## src/rtl/mem_port_arbiter_if.sv

```systemverilog
// Bundle between the pipeline's IF/DM ports, the shared memory and the arbiter.
// The arbiter takes the slave view; the core/memory side takes the master view.
interface mem_port_arbiter_if #(
  parameter int AW = 10
);
  logic          if_req;
  logic [AW-1:0] if_addr;
  logic          if_ack;
  logic [31:0]   if_rdata;
  logic          dm_req;
  logic          dm_wen;
  logic [1:0]    dm_wsize;
  logic [AW-1:0] dm_addr;
  logic [31:0]   dm_wdata;
  logic          dm_ack;
  logic [31:0]   dm_rdata;
  logic          mem_en;
  logic          mem_we;
  logic [1:0]    mem_wsize;
  logic [AW-1:0] mem_addr;
  logic [31:0]   mem_wdata;
  logic [31:0]   mem_rdata;
  logic          if_stall;
  logic          dm_stall;
  logic          busy;

  modport slave (
    input  if_req, if_addr, dm_req, dm_wen, dm_wsize, dm_addr, dm_wdata, mem_rdata,
    output if_ack, if_rdata, dm_ack, dm_rdata,
    output mem_en, mem_we, mem_wsize, mem_addr, mem_wdata,
    output if_stall, dm_stall, busy
  );

  modport master (
    output if_req, if_addr, dm_req, dm_wen, dm_wsize, dm_addr, dm_wdata, mem_rdata,
    input  if_ack, if_rdata, dm_ack, dm_rdata,
    input  mem_en, mem_we, mem_wsize, mem_addr, mem_wdata,
    input  if_stall, dm_stall, busy
  );
endinterface

```

## src/rtl/mem_port_arbiter.sv

```systemverilog
// Shares one fixed-latency single-port memory between IF and DM ports.
// DM wins contention; an aging counter lets a repeatedly losing IF request through.
module mem_port_arbiter #(
  parameter int MEM_LAT  = 1,
  parameter int MAX_WAIT = 2,
  parameter int AW       = 10
) (
  input logic               clk,
  input logic               rst,
  mem_port_arbiter_if.slave bus
);
  localparam logic [1:0] IDLE  = 2'd0;
  localparam logic [1:0] ISSUE = 2'd1;
  localparam logic [1:0] WAIT  = 2'd2;
  localparam logic [1:0] RESP  = 2'd3;

  localparam int            WW        = (MAX_WAIT < 1) ? 1 : $clog2(MAX_WAIT + 1);
  localparam logic [AW-1:0] ZERO_ADDR = '0;
  localparam logic [1:0]    WORD      = 2'b10;

  logic [1:0]    state;
  logic          owner;     // 1 = DM owns the access in flight
  logic [WW-1:0] wait_cnt;
  logic [2:0]    lat_cnt;

  logic arb, if_cand, dm_cand, age_hit, grant, gnt_dm;

  // In RESP the owner still holds req until it sees ack, so its req is stale there.
  always_comb begin
    arb     = (state == IDLE) || (state == RESP);
    if_cand = bus.if_req && !((state == RESP) && !owner);
    dm_cand = bus.dm_req && !((state == RESP) && owner);
    age_hit = (MAX_WAIT > 0) && (int'(wait_cnt) >= MAX_WAIT);
    grant   = arb && (if_cand || dm_cand);
    gnt_dm  = dm_cand && !(if_cand && age_hit);
  end

  always_ff @(posedge clk or posedge rst) begin
    if (rst) begin
      state         <= IDLE;
      owner         <= 1'b0;
      wait_cnt      <= '0;
      lat_cnt       <= '0;
      bus.mem_en    <= 1'b0;
      bus.mem_we    <= 1'b0;
      bus.mem_wsize <= '0;
      bus.mem_addr  <= ZERO_ADDR;
      bus.mem_wdata <= '0;
      bus.if_ack    <= 1'b0;
      bus.dm_ack    <= 1'b0;
      bus.if_rdata  <= '0;
      bus.dm_rdata  <= '0;
    end else begin
      bus.mem_en <= 1'b0;
      bus.if_ack <= 1'b0;
      bus.dm_ack <= 1'b0;
      case (state)
        ISSUE: begin
          state   <= WAIT;
          lat_cnt <= 3'd1;
        end
        WAIT: begin
          if (lat_cnt == 3'(MEM_LAT)) begin
            state <= RESP;
            if (owner) begin
              bus.dm_ack <= 1'b1;
              if (!bus.mem_we) bus.dm_rdata <= bus.mem_rdata;
            end else begin
              bus.if_ack   <= 1'b1;
              bus.if_rdata <= bus.mem_rdata;
            end
          end else begin
            lat_cnt <= lat_cnt + 3'd1;
          end
        end
        default: state <= grant ? ISSUE : IDLE;
      endcase

      if (grant) begin
        owner         <= gnt_dm;
        bus.mem_en    <= 1'b1;
        bus.mem_we    <= gnt_dm && bus.dm_wen;
        bus.mem_wsize <= gnt_dm ? bus.dm_wsize : WORD;
        bus.mem_addr  <= gnt_dm ? bus.dm_addr : bus.if_addr;
        bus.mem_wdata <= gnt_dm ? bus.dm_wdata : '0;
        if (!gnt_dm)
          wait_cnt <= '0;
        else if (if_cand && (int'(wait_cnt) < MAX_WAIT))
          wait_cnt <= wait_cnt + 1'b1;
      end
    end
  end

  assign bus.if_stall = bus.if_req & ~bus.if_ack;
  assign bus.dm_stall = bus.dm_req & ~bus.dm_ack;
  assign bus.busy     = (state != IDLE);
endmodule

```

## src/flat_wrapper.sv

```systemverilog
// flat-port wrapper written by rule: the top's interface ports become plain ports
module mem_port_arbiter_flat 
#(
  parameter int MEM_LAT  = 1,
  parameter int MAX_WAIT = 2,
  parameter int AW       = 10
)
  (clk, rst, bus_if_req, bus_if_addr, bus_dm_req, bus_dm_wen, bus_dm_wsize, bus_dm_addr, bus_dm_wdata, bus_mem_rdata, bus_if_ack, bus_if_rdata, bus_dm_ack, bus_dm_rdata, bus_mem_en, bus_mem_we, bus_mem_wsize, bus_mem_addr, bus_mem_wdata, bus_if_stall, bus_dm_stall, bus_busy);
  mem_port_arbiter_if #(.AW(AW)) bus_i ();
  input logic clk;
  input logic rst;
  input wire logic [$bits(bus_i.if_req)-1:0] bus_if_req;
  input wire logic [$bits(bus_i.if_addr)-1:0] bus_if_addr;
  input wire logic [$bits(bus_i.dm_req)-1:0] bus_dm_req;
  input wire logic [$bits(bus_i.dm_wen)-1:0] bus_dm_wen;
  input wire logic [$bits(bus_i.dm_wsize)-1:0] bus_dm_wsize;
  input wire logic [$bits(bus_i.dm_addr)-1:0] bus_dm_addr;
  input wire logic [$bits(bus_i.dm_wdata)-1:0] bus_dm_wdata;
  input wire logic [$bits(bus_i.mem_rdata)-1:0] bus_mem_rdata;
  output wire logic [$bits(bus_i.if_ack)-1:0] bus_if_ack;
  output wire logic [$bits(bus_i.if_rdata)-1:0] bus_if_rdata;
  output wire logic [$bits(bus_i.dm_ack)-1:0] bus_dm_ack;
  output wire logic [$bits(bus_i.dm_rdata)-1:0] bus_dm_rdata;
  output wire logic [$bits(bus_i.mem_en)-1:0] bus_mem_en;
  output wire logic [$bits(bus_i.mem_we)-1:0] bus_mem_we;
  output wire logic [$bits(bus_i.mem_wsize)-1:0] bus_mem_wsize;
  output wire logic [$bits(bus_i.mem_addr)-1:0] bus_mem_addr;
  output wire logic [$bits(bus_i.mem_wdata)-1:0] bus_mem_wdata;
  output wire logic [$bits(bus_i.if_stall)-1:0] bus_if_stall;
  output wire logic [$bits(bus_i.dm_stall)-1:0] bus_dm_stall;
  output wire logic [$bits(bus_i.busy)-1:0] bus_busy;
  assign bus_i.if_req = bus_if_req;
  assign bus_i.if_addr = bus_if_addr;
  assign bus_i.dm_req = bus_dm_req;
  assign bus_i.dm_wen = bus_dm_wen;
  assign bus_i.dm_wsize = bus_dm_wsize;
  assign bus_i.dm_addr = bus_dm_addr;
  assign bus_i.dm_wdata = bus_dm_wdata;
  assign bus_i.mem_rdata = bus_mem_rdata;
  assign bus_if_ack = bus_i.if_ack;
  assign bus_if_rdata = bus_i.if_rdata;
  assign bus_dm_ack = bus_i.dm_ack;
  assign bus_dm_rdata = bus_i.dm_rdata;
  assign bus_mem_en = bus_i.mem_en;
  assign bus_mem_we = bus_i.mem_we;
  assign bus_mem_wsize = bus_i.mem_wsize;
  assign bus_mem_addr = bus_i.mem_addr;
  assign bus_mem_wdata = bus_i.mem_wdata;
  assign bus_if_stall = bus_i.if_stall;
  assign bus_dm_stall = bus_i.dm_stall;
  assign bus_busy = bus_i.busy;
  mem_port_arbiter #(.MEM_LAT(MEM_LAT), .MAX_WAIT(MAX_WAIT), .AW(AW)) u_core (.clk(clk), .rst(rst), .bus(bus_i));
endmodule
```

## config.mk

```make
export PLATFORM = ihp-sg13g2
export DESIGN_NAME = mem_port_arbiter_flat
export DESIGN_NICKNAME = d
export VERILOG_FILES = /design/src/rtl/mem_port_arbiter_if.sv /design/src/rtl/mem_port_arbiter.sv /design/src/flat_wrapper.sv
export SDC_FILE = /design/constraint.sdc
export NUM_CORES = 1
export LEC_CHECK = 0
export ABC_CLOCK_PERIOD_IN_PS = 3350
export BUFFER_PORTS_ARGS = -buffer_cell sg13g2_buf_2
export CAP_MARGIN = 10
export CELL_PAD_IN_SITES_DETAIL_PLACEMENT = 0
export CELL_PAD_IN_SITES_GLOBAL_PLACEMENT = 1
export CORE_MARGIN = 20
export CORE_UTILIZATION = 30
export CTS_CLUSTER_SIZE = 7
export DETAILED_ROUTE_END_ITERATION = 12
export PLACE_DENSITY_LB_ADDON = 0.1
export SLEW_MARGIN = 20
export SYNTH_ARGS = -nofsm -noshare
export SYNTH_HDL_FRONTEND = slang
export SYNTH_SLANG_ARGS = --single-unit
```

## constraint.sdc

```tcl
create_clock -name clk -period 3.35 [get_ports clk]
set_input_delay 0.1675 -clock clk [delete_from_list [all_inputs] [get_ports clk]]
set_output_delay 0.1675 -clock clk [all_outputs]
set_load 0.02 [all_outputs]
```

==> run_results.csv, run 1 <==
group,metric,value,unit
route,avgRoutedWirePerCell,29.1,um
floorplanning,num_io_pins,206,
run,maxCapViolCount,0,
floorplanning,start_util,30.5,%
yosys,seq_area_frac_synth,65.5,%
timing,final_hold_viol_count,0,
cells_and_area,fill_cells,1696,
pwr,p_int,5.10,mW
placed_design,dp_hpwl,17200,um
timing,rsz0062_at_grt,"false",
global_routing,gr-max-usage-layer,"Metal2",
timing,worstMarginPinSlew,0.343,ns
route,wl_metal2,11200,um
worst_setup_path,reg2regPathDepth,6,
yosys,syn-mean-instance-area,21.8,um2
cells_and_area,fin_nets,860,
placed_design,routabilityCongestion,0.562,
worst_hold_path,hold_depth,4,
pwr,combPwrFrac,26.2,%
floorplanning,core_area,29400,um2
timing,worst_hold_slack,0.0900,ns
pwr,p_per_area,502,nW/um2
cells_and_area,final_core_util,46.7,%
worst_setup_path,critPathMaxFanout,8,
timing,min_period,1.78,ns
route,first_iter_violations,89,
yosys,synthesis.area,8980,um2
global_routing,use_metal2,15.1,%
global_routing,metal4_usage,0,%
clock_tree,h-tree-depth,5,
route,drc_errors,0,
clock_tree,cts_buffers,49,
cells_and_area,area_growth,52.7,%
worst_setup_path,crit_type,"reg2reg",
timing,maxSlewViolCount,0,
timing,clock_skew,0.00998,ns
global_routing,grt.overflow.total,0,
route,vias,4134,
worst_hold_path,min_path_type,"in2reg",
route,vias_per_cell,5.33,
yosys,synthDistinctLibCells,24,
pwr,power.leakage,1100,nW
route,dr_wl_metal3,11300,um
yosys,synth_top_cell_area_share,65.5,%
route,dr.pass1.iters,4,
floorplanning,die-area,45400,um2
clock_tree,cts_num_sinks,120,
route,wl_metal4,74,um
worst_setup_path,startpoint_type,"flop",
yosys,synth_fp_nets,503,
timing,fin_setup_tns,0,ns
floorplanning,die_h,213,um
clock_tree,cts.clk_slew.worst_paths,0.02,ns
pwr,netSwitchingPower,1.78,mW
yosys,synth-seq-cells,120,
floorplanning,nWellTaps,0,
route,drt-total-wl,22500,um
cells_and_area,layout-drive-gt1-share,33.8,%
yosys,synth_cells,412,
global_routing,grt_pass1_vias,4686,
worst_setup_path,required,3.59,ns
route,postRouteAntennaNets,0,
cells_and_area,antennaDiodeCount,0,
pwr,clkPwrFrac,28.9,%
placed_design,portBuffers,205,
timing,relSlewSlack,86.3,%
yosys,netlist_top_cells_area,"dfrbpq_1 (65%), mux2_1 (13%), o21ai_1 (5.4%)",
yosys,yosys.area.top_type,"dfrbpq_1",
global_routing,grt_usage,6.58,%
yosys,synth_warnings,1,
timing,drv_fanout,1,
run_status,status,"finished, violations left",
clock_tree,cts-root-buf,"buf_8",
run_status,violations,"fanout limit",
cells_and_area,final_cells,775,
clock_tree,clkLatencyLatePin,0.37,ns
timing,setup_viol,0,
timing,timing.fmax,560,MHz
clock_tree,cts_tree,"built",
placed_design,dp_cells,641,
clock_tree,postCtsSetupBuffers,0,
timing,finalCritPeriodShare,53.3,%
floorplanning,die_width,213,um
clock_tree,cts_max_path_buffers,3,
pwr,ir_worst_vdd,4.91,mV
pwr,netSwitchingFraction,25.9,%
global_routing,grt_max_degree,17,
global_routing,antenna_found_initial,0,
cells_and_area,stdcell_area,13700,um2
global_routing,grt_use_metal3,11.6,%
worst_setup_path,endpoint_kind,"flop",
placed_design,postPlaceCellArea,10900,um2
global_routing,grt_pass1_wl,33200,um
worst_setup_path,cp.arrival,2.03,ns
floorplanning,core.rowCount,45,
pwr,seqPwrFrac,45.0,%
power groups by stage:
stage | clock network (mW) | registers [mW] | logic [mW]
after floorplan | 0 | 3.39 | 0.758
after global placement | 0 | 3.11 | 1.76
after detailed placement | 0 | 3.11 | 1.78
after CTS | 2.00 | 3.10 | 1.83
after global routing | 2.08 | 3.15 | 1.96
final | 1.98 | 3.09 | 1.80
repair_timing:
action | in CTS | in global routing
gates resized for setup | 0 | 0
hold buffers | 76 | 1
hold endpoints to repair | 106 | 2
worst paths after layout:
check	to	startpoint	slack, ns
min in group asynchronous	u_core.bus.if_rdata[14]	rst	0.11
min reg2reg	u_core.bus.mem_wdata[9]	u_core.bus.mem_wdata[9]	0.28
max reg2reg	u_core.bus.dm_rdata[4]	u_core.state[1]	1.57
max	u_core.bus.dm_rdata[4]	u_core.state[1]	1.57
max in group asynchronous	u_core.bus.if_rdata[27]	rst	2.31
min	u_core.bus.mem_addr[7]	bus_dm_addr[7]	0.09
synth_stat cells:
master and count:
dfrbpq_1 120, nand4_1 1, nor3_1 2, and2_2 1
buf_1 11, nand2b_1 2, a22oi_1 12, nand3_1 2
nand3b_1 2, nor3_2 1, o21ai_1 53, buf_2 5
a21oi_1 15, xor2_1 1, nor2_2 2, mux2_2 2
a21o_1 1, or2_1 1, nand2_1 40, nor2_1 4
buf_8 6, mux2_1 64, inv_1 53, and2_1 11
metrics by stage:
step                      setup WS, ns  power (mW)
after floorplan                  0.919        4.15
after global placement            1.63        4.88
after detailed placement          1.51        4.89
after CTS                         1.50        6.94
after global routing              1.39        7.19
final                             1.57        6.88
kinds of logic (layout without fill, tap and decap cells):
kind of cell / count (synthesis) / in the layout / share of synthesized area, %
flip-flops: 120 / 120 / 65.5
AND/OR/NAND/NOR: 69 / 69 / 6.33
AO/OA/AOI/OAI: 81 / 81 / 8.46
XOR/XNOR: 1 / 1 / 0.162
multiplexers: 66 / 66 / 13.4
buffers and inverters: 75 / 438 / 6.18
flip-flops by register name (all words and copies together) (netlist names):
register              cells
u_core.bus.dm_ack         1
u_core.bus.dm_rdata      32
u_core.bus.if_ack         1
u_core.bus.if_rdata      32
u_core.bus.mem_addr      10
u_core.bus.mem_en         1
u_core.bus.mem_wdata     32
u_core.bus.mem_we         1
u_core.bus.mem_wsize      2
u_core.lat_cnt            3
u_core.owner              1
u_core.state              2
u_core.wait_cnt           2
layer usage:
layer   vias to the layer above  share of wire (%)
Metal5                        -                  0
Metal4                        0               0.33
Metal3                       18                 50
Metal2                     1921                 50
Metal1                     2195                  -
layout by cell type (no fill, tap or decap), drive strengths merged:
cell type    synthesis  layout
inv                 53      61
nand2b               2       2
a21oi               15      15
buf                 22     300
or2                  1       1
mux2                66      66
dfrbpq             120     120
dlygate4sd3          0      77
nand4                1       1
nor3                 3       3
and2                12      12
a21o                 1       1
nand2               40      40
xor2                 1       1
nor2                 6       6
a22oi               12      12
nand3b               2       2
o21ai               53      53
nand3                2       2
worst max-delay path, stage by stage (launching register included):
cell and delay, ns:
dfrbpq_1 0.24, and2_2 0.15, nand3b_1 0.19, nor3_2 0.33, buf_1 0.27, buf_1 0.26
mux2_1 0.21
final cells by class:
cell class	instances	area, um2	share of cell area (%)
Timing Repair Buffer	328	3450	25.2
Multi-Input combinational cell	217	2540	18.5
Clock buffer	49	1500	11.0
Sequential cell	120	5880	42.9
Clock inverter	8	43.5	0.318
Inverter	53	288	2.10
Power figures use the tool's default switching activity.
==> run 2: changes to the inputs <==
Settings changed: ABC_CLOCK_PERIOD_IN_PS 3350 to 1400.
Clock period 3.35 ns to 1.4 ns, I/O delays scaled along.
==> run_results.csv, run 2 (synthesized netlist as in run 1, its figures left out) <==
group,metric,value,unit
run_status,status,"finished, violations left",
run_status,violations,"fanout limit",
floorplanning,core_area,29400,um2
global_routing,antenna_found_initial,0,
worst_setup_path,cp.arrival,1.53,ns
floorplanning,die-area,45400,um2
run,maxCapViolCount,0,
clock_tree,cts_num_sinks,120,
pwr,p_int,12.3,mW
cells_and_area,final_cell_mix,"buf_2 (215), dfrbpq_1 (120), dlygate4sd3_1 (88), mux2_1 (64), inv_1 (60)",
route,vias,4134,
timing,finalCritPeriodShare,91.6,%
worst_setup_path,critPathMaxStageDelay,0.22,ns
cells_and_area,fill_cells,1667,
pwr,combPwrFrac,27.1,%
timing,drv_fanout,1,
worst_setup_path,crit_buf_inv,2,
floorplanning,core.rowCount,45,
worst_setup_path,crit_slowest_cell,"dfrbpq_1",
route,first_iter_violations,96,
pwr,power.leakage,1090,nW
clock_tree,postCtsSetupBuffers,0,
placed_design,routabilityCongestion,0.569,
worst_setup_path,required,1.64,ns
worst_setup_path,critPathLaunch,"u_core.lat_cnt[0]",
worst_setup_path,crit_cells,6,
pwr,seqPwrFrac,44.5,%
timing,fin_setup_tns,0,ns
worst_setup_path,endpoint_kind,"flop",
worst_setup_path,crit_type,"reg2reg",
clock_tree,cts-root-buf,"buf_8",
timing,rsz0062_at_grt,"false",
timing,maxSlewViolCount,0,
cells_and_area,final_common_cell,"buf_2",
route,postRouteAntennaNets,0,
worst_setup_path,reg2regPathDepth,6,
worst_setup_path,rr_startpoint,"u_core.lat_cnt[0]",
worst_setup_path,crit_path_end,"u_core.bus.dm_rdata[1]",
clock_tree,cts_tree,"built",
worst_setup_path,r2r_slack,0.12,ns
placed_design,portBuffers,205,
global_routing,grt_pass1_vias,4740,
worst_setup_path,cp_top_family,"simple AND/OR/NAND/NOR gates",
route,drc_errors,0,
route,dr.pass1.iters,4,
timing,worstMarginPinSlew,0.270,ns
cells_and_area,area_growth,56.6,%
worst_hold_path,min_path_type,"in2reg",
timing,final_hold_viol_count,0,
pwr,p_per_area,1180,nW/um2
timing,setup_viol,0,
floorplanning,die_h,213,um
global_routing,grt.overflow.total,0,
worst_setup_path,crit_chain,"and2_2 > nand3b_1 > nor3_2 > buf_8 > buf_2 > mux2_1",
pwr,netSwitchingFraction,25.7,%
floorplanning,num_io_pins,206,
global_routing,grt_pass1_wl,34300,um
timing,clock_skew,0.0104,ns
floorplanning,die_width,213,um
worst_hold_path,hold_depth,4,
pwr,clkPwrFrac,28.5,%
timing,relSlewSlack,89.2,%
pwr,netSwitchingPower,4.28,mW
clock_tree,cts.clk_slew.worst_paths,0.02,ns
clock_tree,cts_max_path_buffers,3,
clock_tree,cts_buffers,49,
cells_and_area,top_regs,"u_core.bus.dm_rdata x32, u_core.bus.if_rdata x32, u_core.bus.mem_wdata x32",
floorplanning,start_util,30.5,%
route,drt-total-wl,23000,um
cells_and_area,layout-drive-gt1-share,35.1,%
floorplanning,nWellTaps,0,
route,vias_per_cell,5.20,
cells_and_area,antennaDiodeCount,0,
route,dr_wl_metal3,11200,um
route,avgRoutedWirePerCell,28.9,um
route,wl_metal4,121,um
route,wl_metal2,11700,um
timing,min_period,1.28,ns
pwr,ir_worst_vdd,15.9,mV
timing,timing.fmax,780,MHz
placed_design,dp_hpwl,17300,um
global_routing,grt_max_degree,17,
worst_setup_path,worst_r2r_endpoint,"u_core.bus.dm_rdata[1]",
worst_setup_path,startpoint_type,"flop",
global_routing,grt_usage,6.83,%
cells_and_area,final_core_util,47.8,%
worst_setup_path,critPathMaxFanout,8,
clock_tree,h-tree-depth,5,
clock_tree,clkLatencyLatePin,0.37,ns
cells_and_area,fin_nets,880,
-- run 2: cell type report --
type | count | area, um2 | share of cell area, %
inverters | 53 | 290 | 2.07
repair buffers | 348 | 3790 | 27.0
multi-input cells | 217 | 2550 | 18.1
clock inverters | 8 | 43.5 | 0.310
clock buffers | 49 | 1500 | 10.7
flip-flops and latches | 120 | 5880 | 41.8
-- run 2: metrics by stage --
step	total power, mW	setup WS, ns	hold slack [ns]	instance area [um2]	cells
after floorplan	9.91	0.0697	0.180	8980	412
after global placement	11.8	0.0785	0.245	11100	650
after detailed placement	11.8	0.0486	0.251	11100	650
after CTS	16.8	0.0323	0.00197	14000	794
after global routing	17.4	0.00374	0.00696	14100	795
final	16.6	0.117	0.0252	14100	795
-- run 2: timing repair --
action                                  CTS  global route
resized for setup                         0             3
endpoints found under the setup margin    0            23
hold buffers                             87             1
hold endpoints to repair                110             1
-- run 2: routing by layer --
layer   track usage [%]  share of wire [%]  vias up
Metal1                -                  -     2234
Metal2             16.2                 51     1874
Metal3             11.6                 49       26
Metal4           0.0197               0.53        0
Metal5                0                  0        -
-- run 2: tightest hold or removal path, cell delays in order --
cell and delay (ns):
buf_2 0.06, and2_1 0.07, a21oi_1 0.09, a22oi_1 0.06
-- run 2: worst min path at each step --
stage                     start                        to  slack [ns]
6_report         bus_dm_addr[6]    u_core.bus.mem_addr[6]        0.03
5_1_grt          bus_dm_addr[6]    u_core.bus.mem_addr[6]       0.007
4_1_cts              bus_dm_req         u_core.bus.mem_we       0.002
3_5_place_dp   bus_dm_wdata[19]  u_core.bus.mem_wdata[19]        0.25
3_3_place_gp     bus_if_addr[9]    u_core.bus.mem_addr[9]        0.25
2_1_floorplan    bus_if_addr[0]    u_core.bus.mem_addr[0]        0.18
-- run 2: power groups by stage --
stage / logic [mW] / clock network, mW / registers, mW
2_1_floorplan: 1.81 / 0 / 8.10
3_3_place_gp: 4.37 / 0 / 7.43
3_5_place_dp: 4.42 / 0 / 7.42
4_1_cts: 4.57 / 4.81 / 7.41
5_1_grt: 4.90 / 5.00 / 7.54
6_report: 4.50 / 4.73 / 7.39
==> run 3: changes to the inputs <==
Settings changed: PLACE_DENSITY_LB_ADDON 0.1 to 0.2.
==> run_results.csv, run 3 (synthesized netlist as in run 1, its figures left out) <==
group,metric,value,unit
worst_setup_path,crit_chain,"and2_2 > nand3b_1 > nor3_2 > buf_8 > buf_2 > buf_2 > mux2_1",
global_routing,grt_max_degree,17,
timing,relSlewSlack,87.5,%
route,drt-total-wl,22900,um
floorplanning,nWellTaps,0,
clock_tree,cts_buffers,49,
worst_hold_path,min_path_type,"in2reg",
timing,clock_skew,0.0205,ns
timing,worst_hold_slack,0.0586,ns
worst_setup_path,critPathMaxFanout,8,
floorplanning,core.rowCount,45,
timing,timing.fmax,751,MHz
floorplanning,num_io_pins,206,
clock_tree,cts_max_path_buffers,3,
global_routing,grt.overflow.total,0,
clock_tree,cts-root-buf,"buf_8",
run_status,violations,"fanout limit",
cells_and_area,fin_nets,879,
pwr,p_per_area,1180,nW/um2
floorplanning,die_h,213,um
worst_setup_path,startpoint_type,"flop",
pwr,power.leakage,1090,nW
placed_design,dp_cells,648,
floorplanning,die-area,45400,um2
route,drc_errors,0,
cells_and_area,top_regs,"u_core.bus.dm_rdata x32, u_core.bus.if_rdata x32, u_core.bus.mem_wdata x32",
global_routing,antenna_found_initial,0,
global_routing,grt_usage,6.74,%
clock_tree,cts.clk_slew.worst_paths,0.02,ns
clock_tree,clkLatencyLatePin,0.38,ns
route,dr.pass1.iters,5,
route,avgRoutedWirePerCell,28.8,um
cells_and_area,area_growth,56.5,%
timing,final_hold_viol_count,0,
cells_and_area,final_common_cell,"buf_2",
route,vias,4097,
worst_setup_path,critPathMaxStageDelay,0.24,ns
worst_setup_path,endpoint_kind,"flop",
clock_tree,h-tree-depth,5,
placed_design,dp_hpwl,17300,um
cells_and_area,fill_cells,1669,
timing,min_period,1.33,ns
timing,setup_viol,0,
worst_setup_path,crit_type,"reg2reg",
clock_tree,cts_tree,"built",
cells_and_area,final_cells,794,
route,vias_per_cell,5.16,
run_status,status,"finished, violations left",
worst_setup_path,cp.arrival,1.59,ns
clock_tree,cts_num_sinks,120,
global_routing,grt_pass1_wl,33800,um
timing,rsz0062_at_grt,"false",
cells_and_area,final_cell_mix,"buf_2 (220), dfrbpq_1 (120), dlygate4sd3_1 (88), mux2_1 (64), inv_1 (60)",
floorplanning,core_area,29400,um2
pwr,ir_worst_vdd,11.4,mV
global_routing,grt_pass1_vias,4645,
timing,worstMarginPinSlew,0.314,ns
timing,maxSlewViolCount,0,
timing,drv_fanout,1,
worst_setup_path,required,1.66,ns
cells_and_area,antennaDiodeCount,0,
route,postRouteAntennaNets,0,
worst_setup_path,crit_slowest_cell,"dfrbpq_1",
route,first_iter_violations,97,
worst_setup_path,cp_common_cell,"buf_2",
timing,finalCritPeriodShare,95.1,%
cells_and_area,layout-drive-gt1-share,35.4,%
placed_design,portBuffers,205,
run,maxCapViolCount,0,
floorplanning,die_width,213,um
placed_design,routabilityCongestion,0.590,
floorplanning,start_util,30.5,%
==> run 3: changes by cell type in the layout (fill, tap and decap cells not counted) <==
cell      change
buf_4         -3
nand2b_1      +1
buf_1         -4
buf_8         +1
nand2b_2      -1
buf_2         +5
==> run 3: worst max-delay path, delay by kind of cell (launching register included) <==
| kind | cells | cell delay, ns |
|---|---|---|
| buffers and inverters | 3 | 0.36 |
| AND/OR/NAND/NOR | 3 | 0.44 |
| multiplexers | 1 | 0.19 |
| flip-flops | 1 | 0.24 |
==> run 3: worst paths after layout <==
path                                          start                       end  slack [ns]  cells after the start
hold / removal                           bus_if_req        u_core.wait_cnt[1]        0.06                      4
max in group asynchronous                       rst  u_core.bus.mem_wdata[18]        0.55                      5
min in group asynchronous                       rst   u_core.bus.dm_rdata[13]        0.35                      3
hold reg to reg            u_core.bus.mem_wdata[14]  u_core.bus.mem_wdata[14]        0.28                      2
setup / recovery                    u_core.state[1]   u_core.bus.dm_rdata[25]        0.07                      7
setup reg to reg                    u_core.state[1]   u_core.bus.dm_rdata[25]        0.07                      7
==> run 3: power by group <==
part	total (mW)	switching, mW	internal, mW
sequential	7.39	0.574	6.82
combinational	4.51	2.36	2.14
clock	4.73	1.33	3.40
==> run 3: through the flow <==
step	total power [mW]	instance area (um2)	setup WS [ns]	utilization [%]	TNS, ns
3_5_place_dp	11.8	11100	-0.0879	37.6	-0.679
4_1_cts	16.8	14000	0.00650	47.8	0
3_3_place_gp	11.8	11000	0.121	37.6	0
2_1_floorplan	9.91	8980	0.0697	-	0
6_report	16.6	14000	0.0689	47.8	0
5_1_grt	17.4	14000	0.00377	47.8	0
==> run 3: repair_timing <==
action	4_1_cts	5_1_grt
endpoints found under the setup margin	8	8
resized for setup	1	0
setup buffers	0	1
hold buffers	88	0
pin swaps	0	0
hold endpoints to repair	112	0
==> run 3: routing by layer <==
metal	part of all wire, %	up-vias	routed length (um)	GRT usage [%]
Metal1	-	2227	-	-
Metal4	1.1	0	244	0
Metal5	0	-	0	0
Metal2	47	1846	10800	15.1
Metal3	52	24	11800	12.1
==> run 3: cell type report <==
cell class              count  area, um2  share of cell area, %
clock buffers              49       1500                   10.7
clock inverters             8       43.5                  0.310
inverters                  53        290                   2.07
multi-input cells         217       2540                   18.1
flip-flops and latches    120       5880                   41.8
repair buffers            347       3790                   27.0
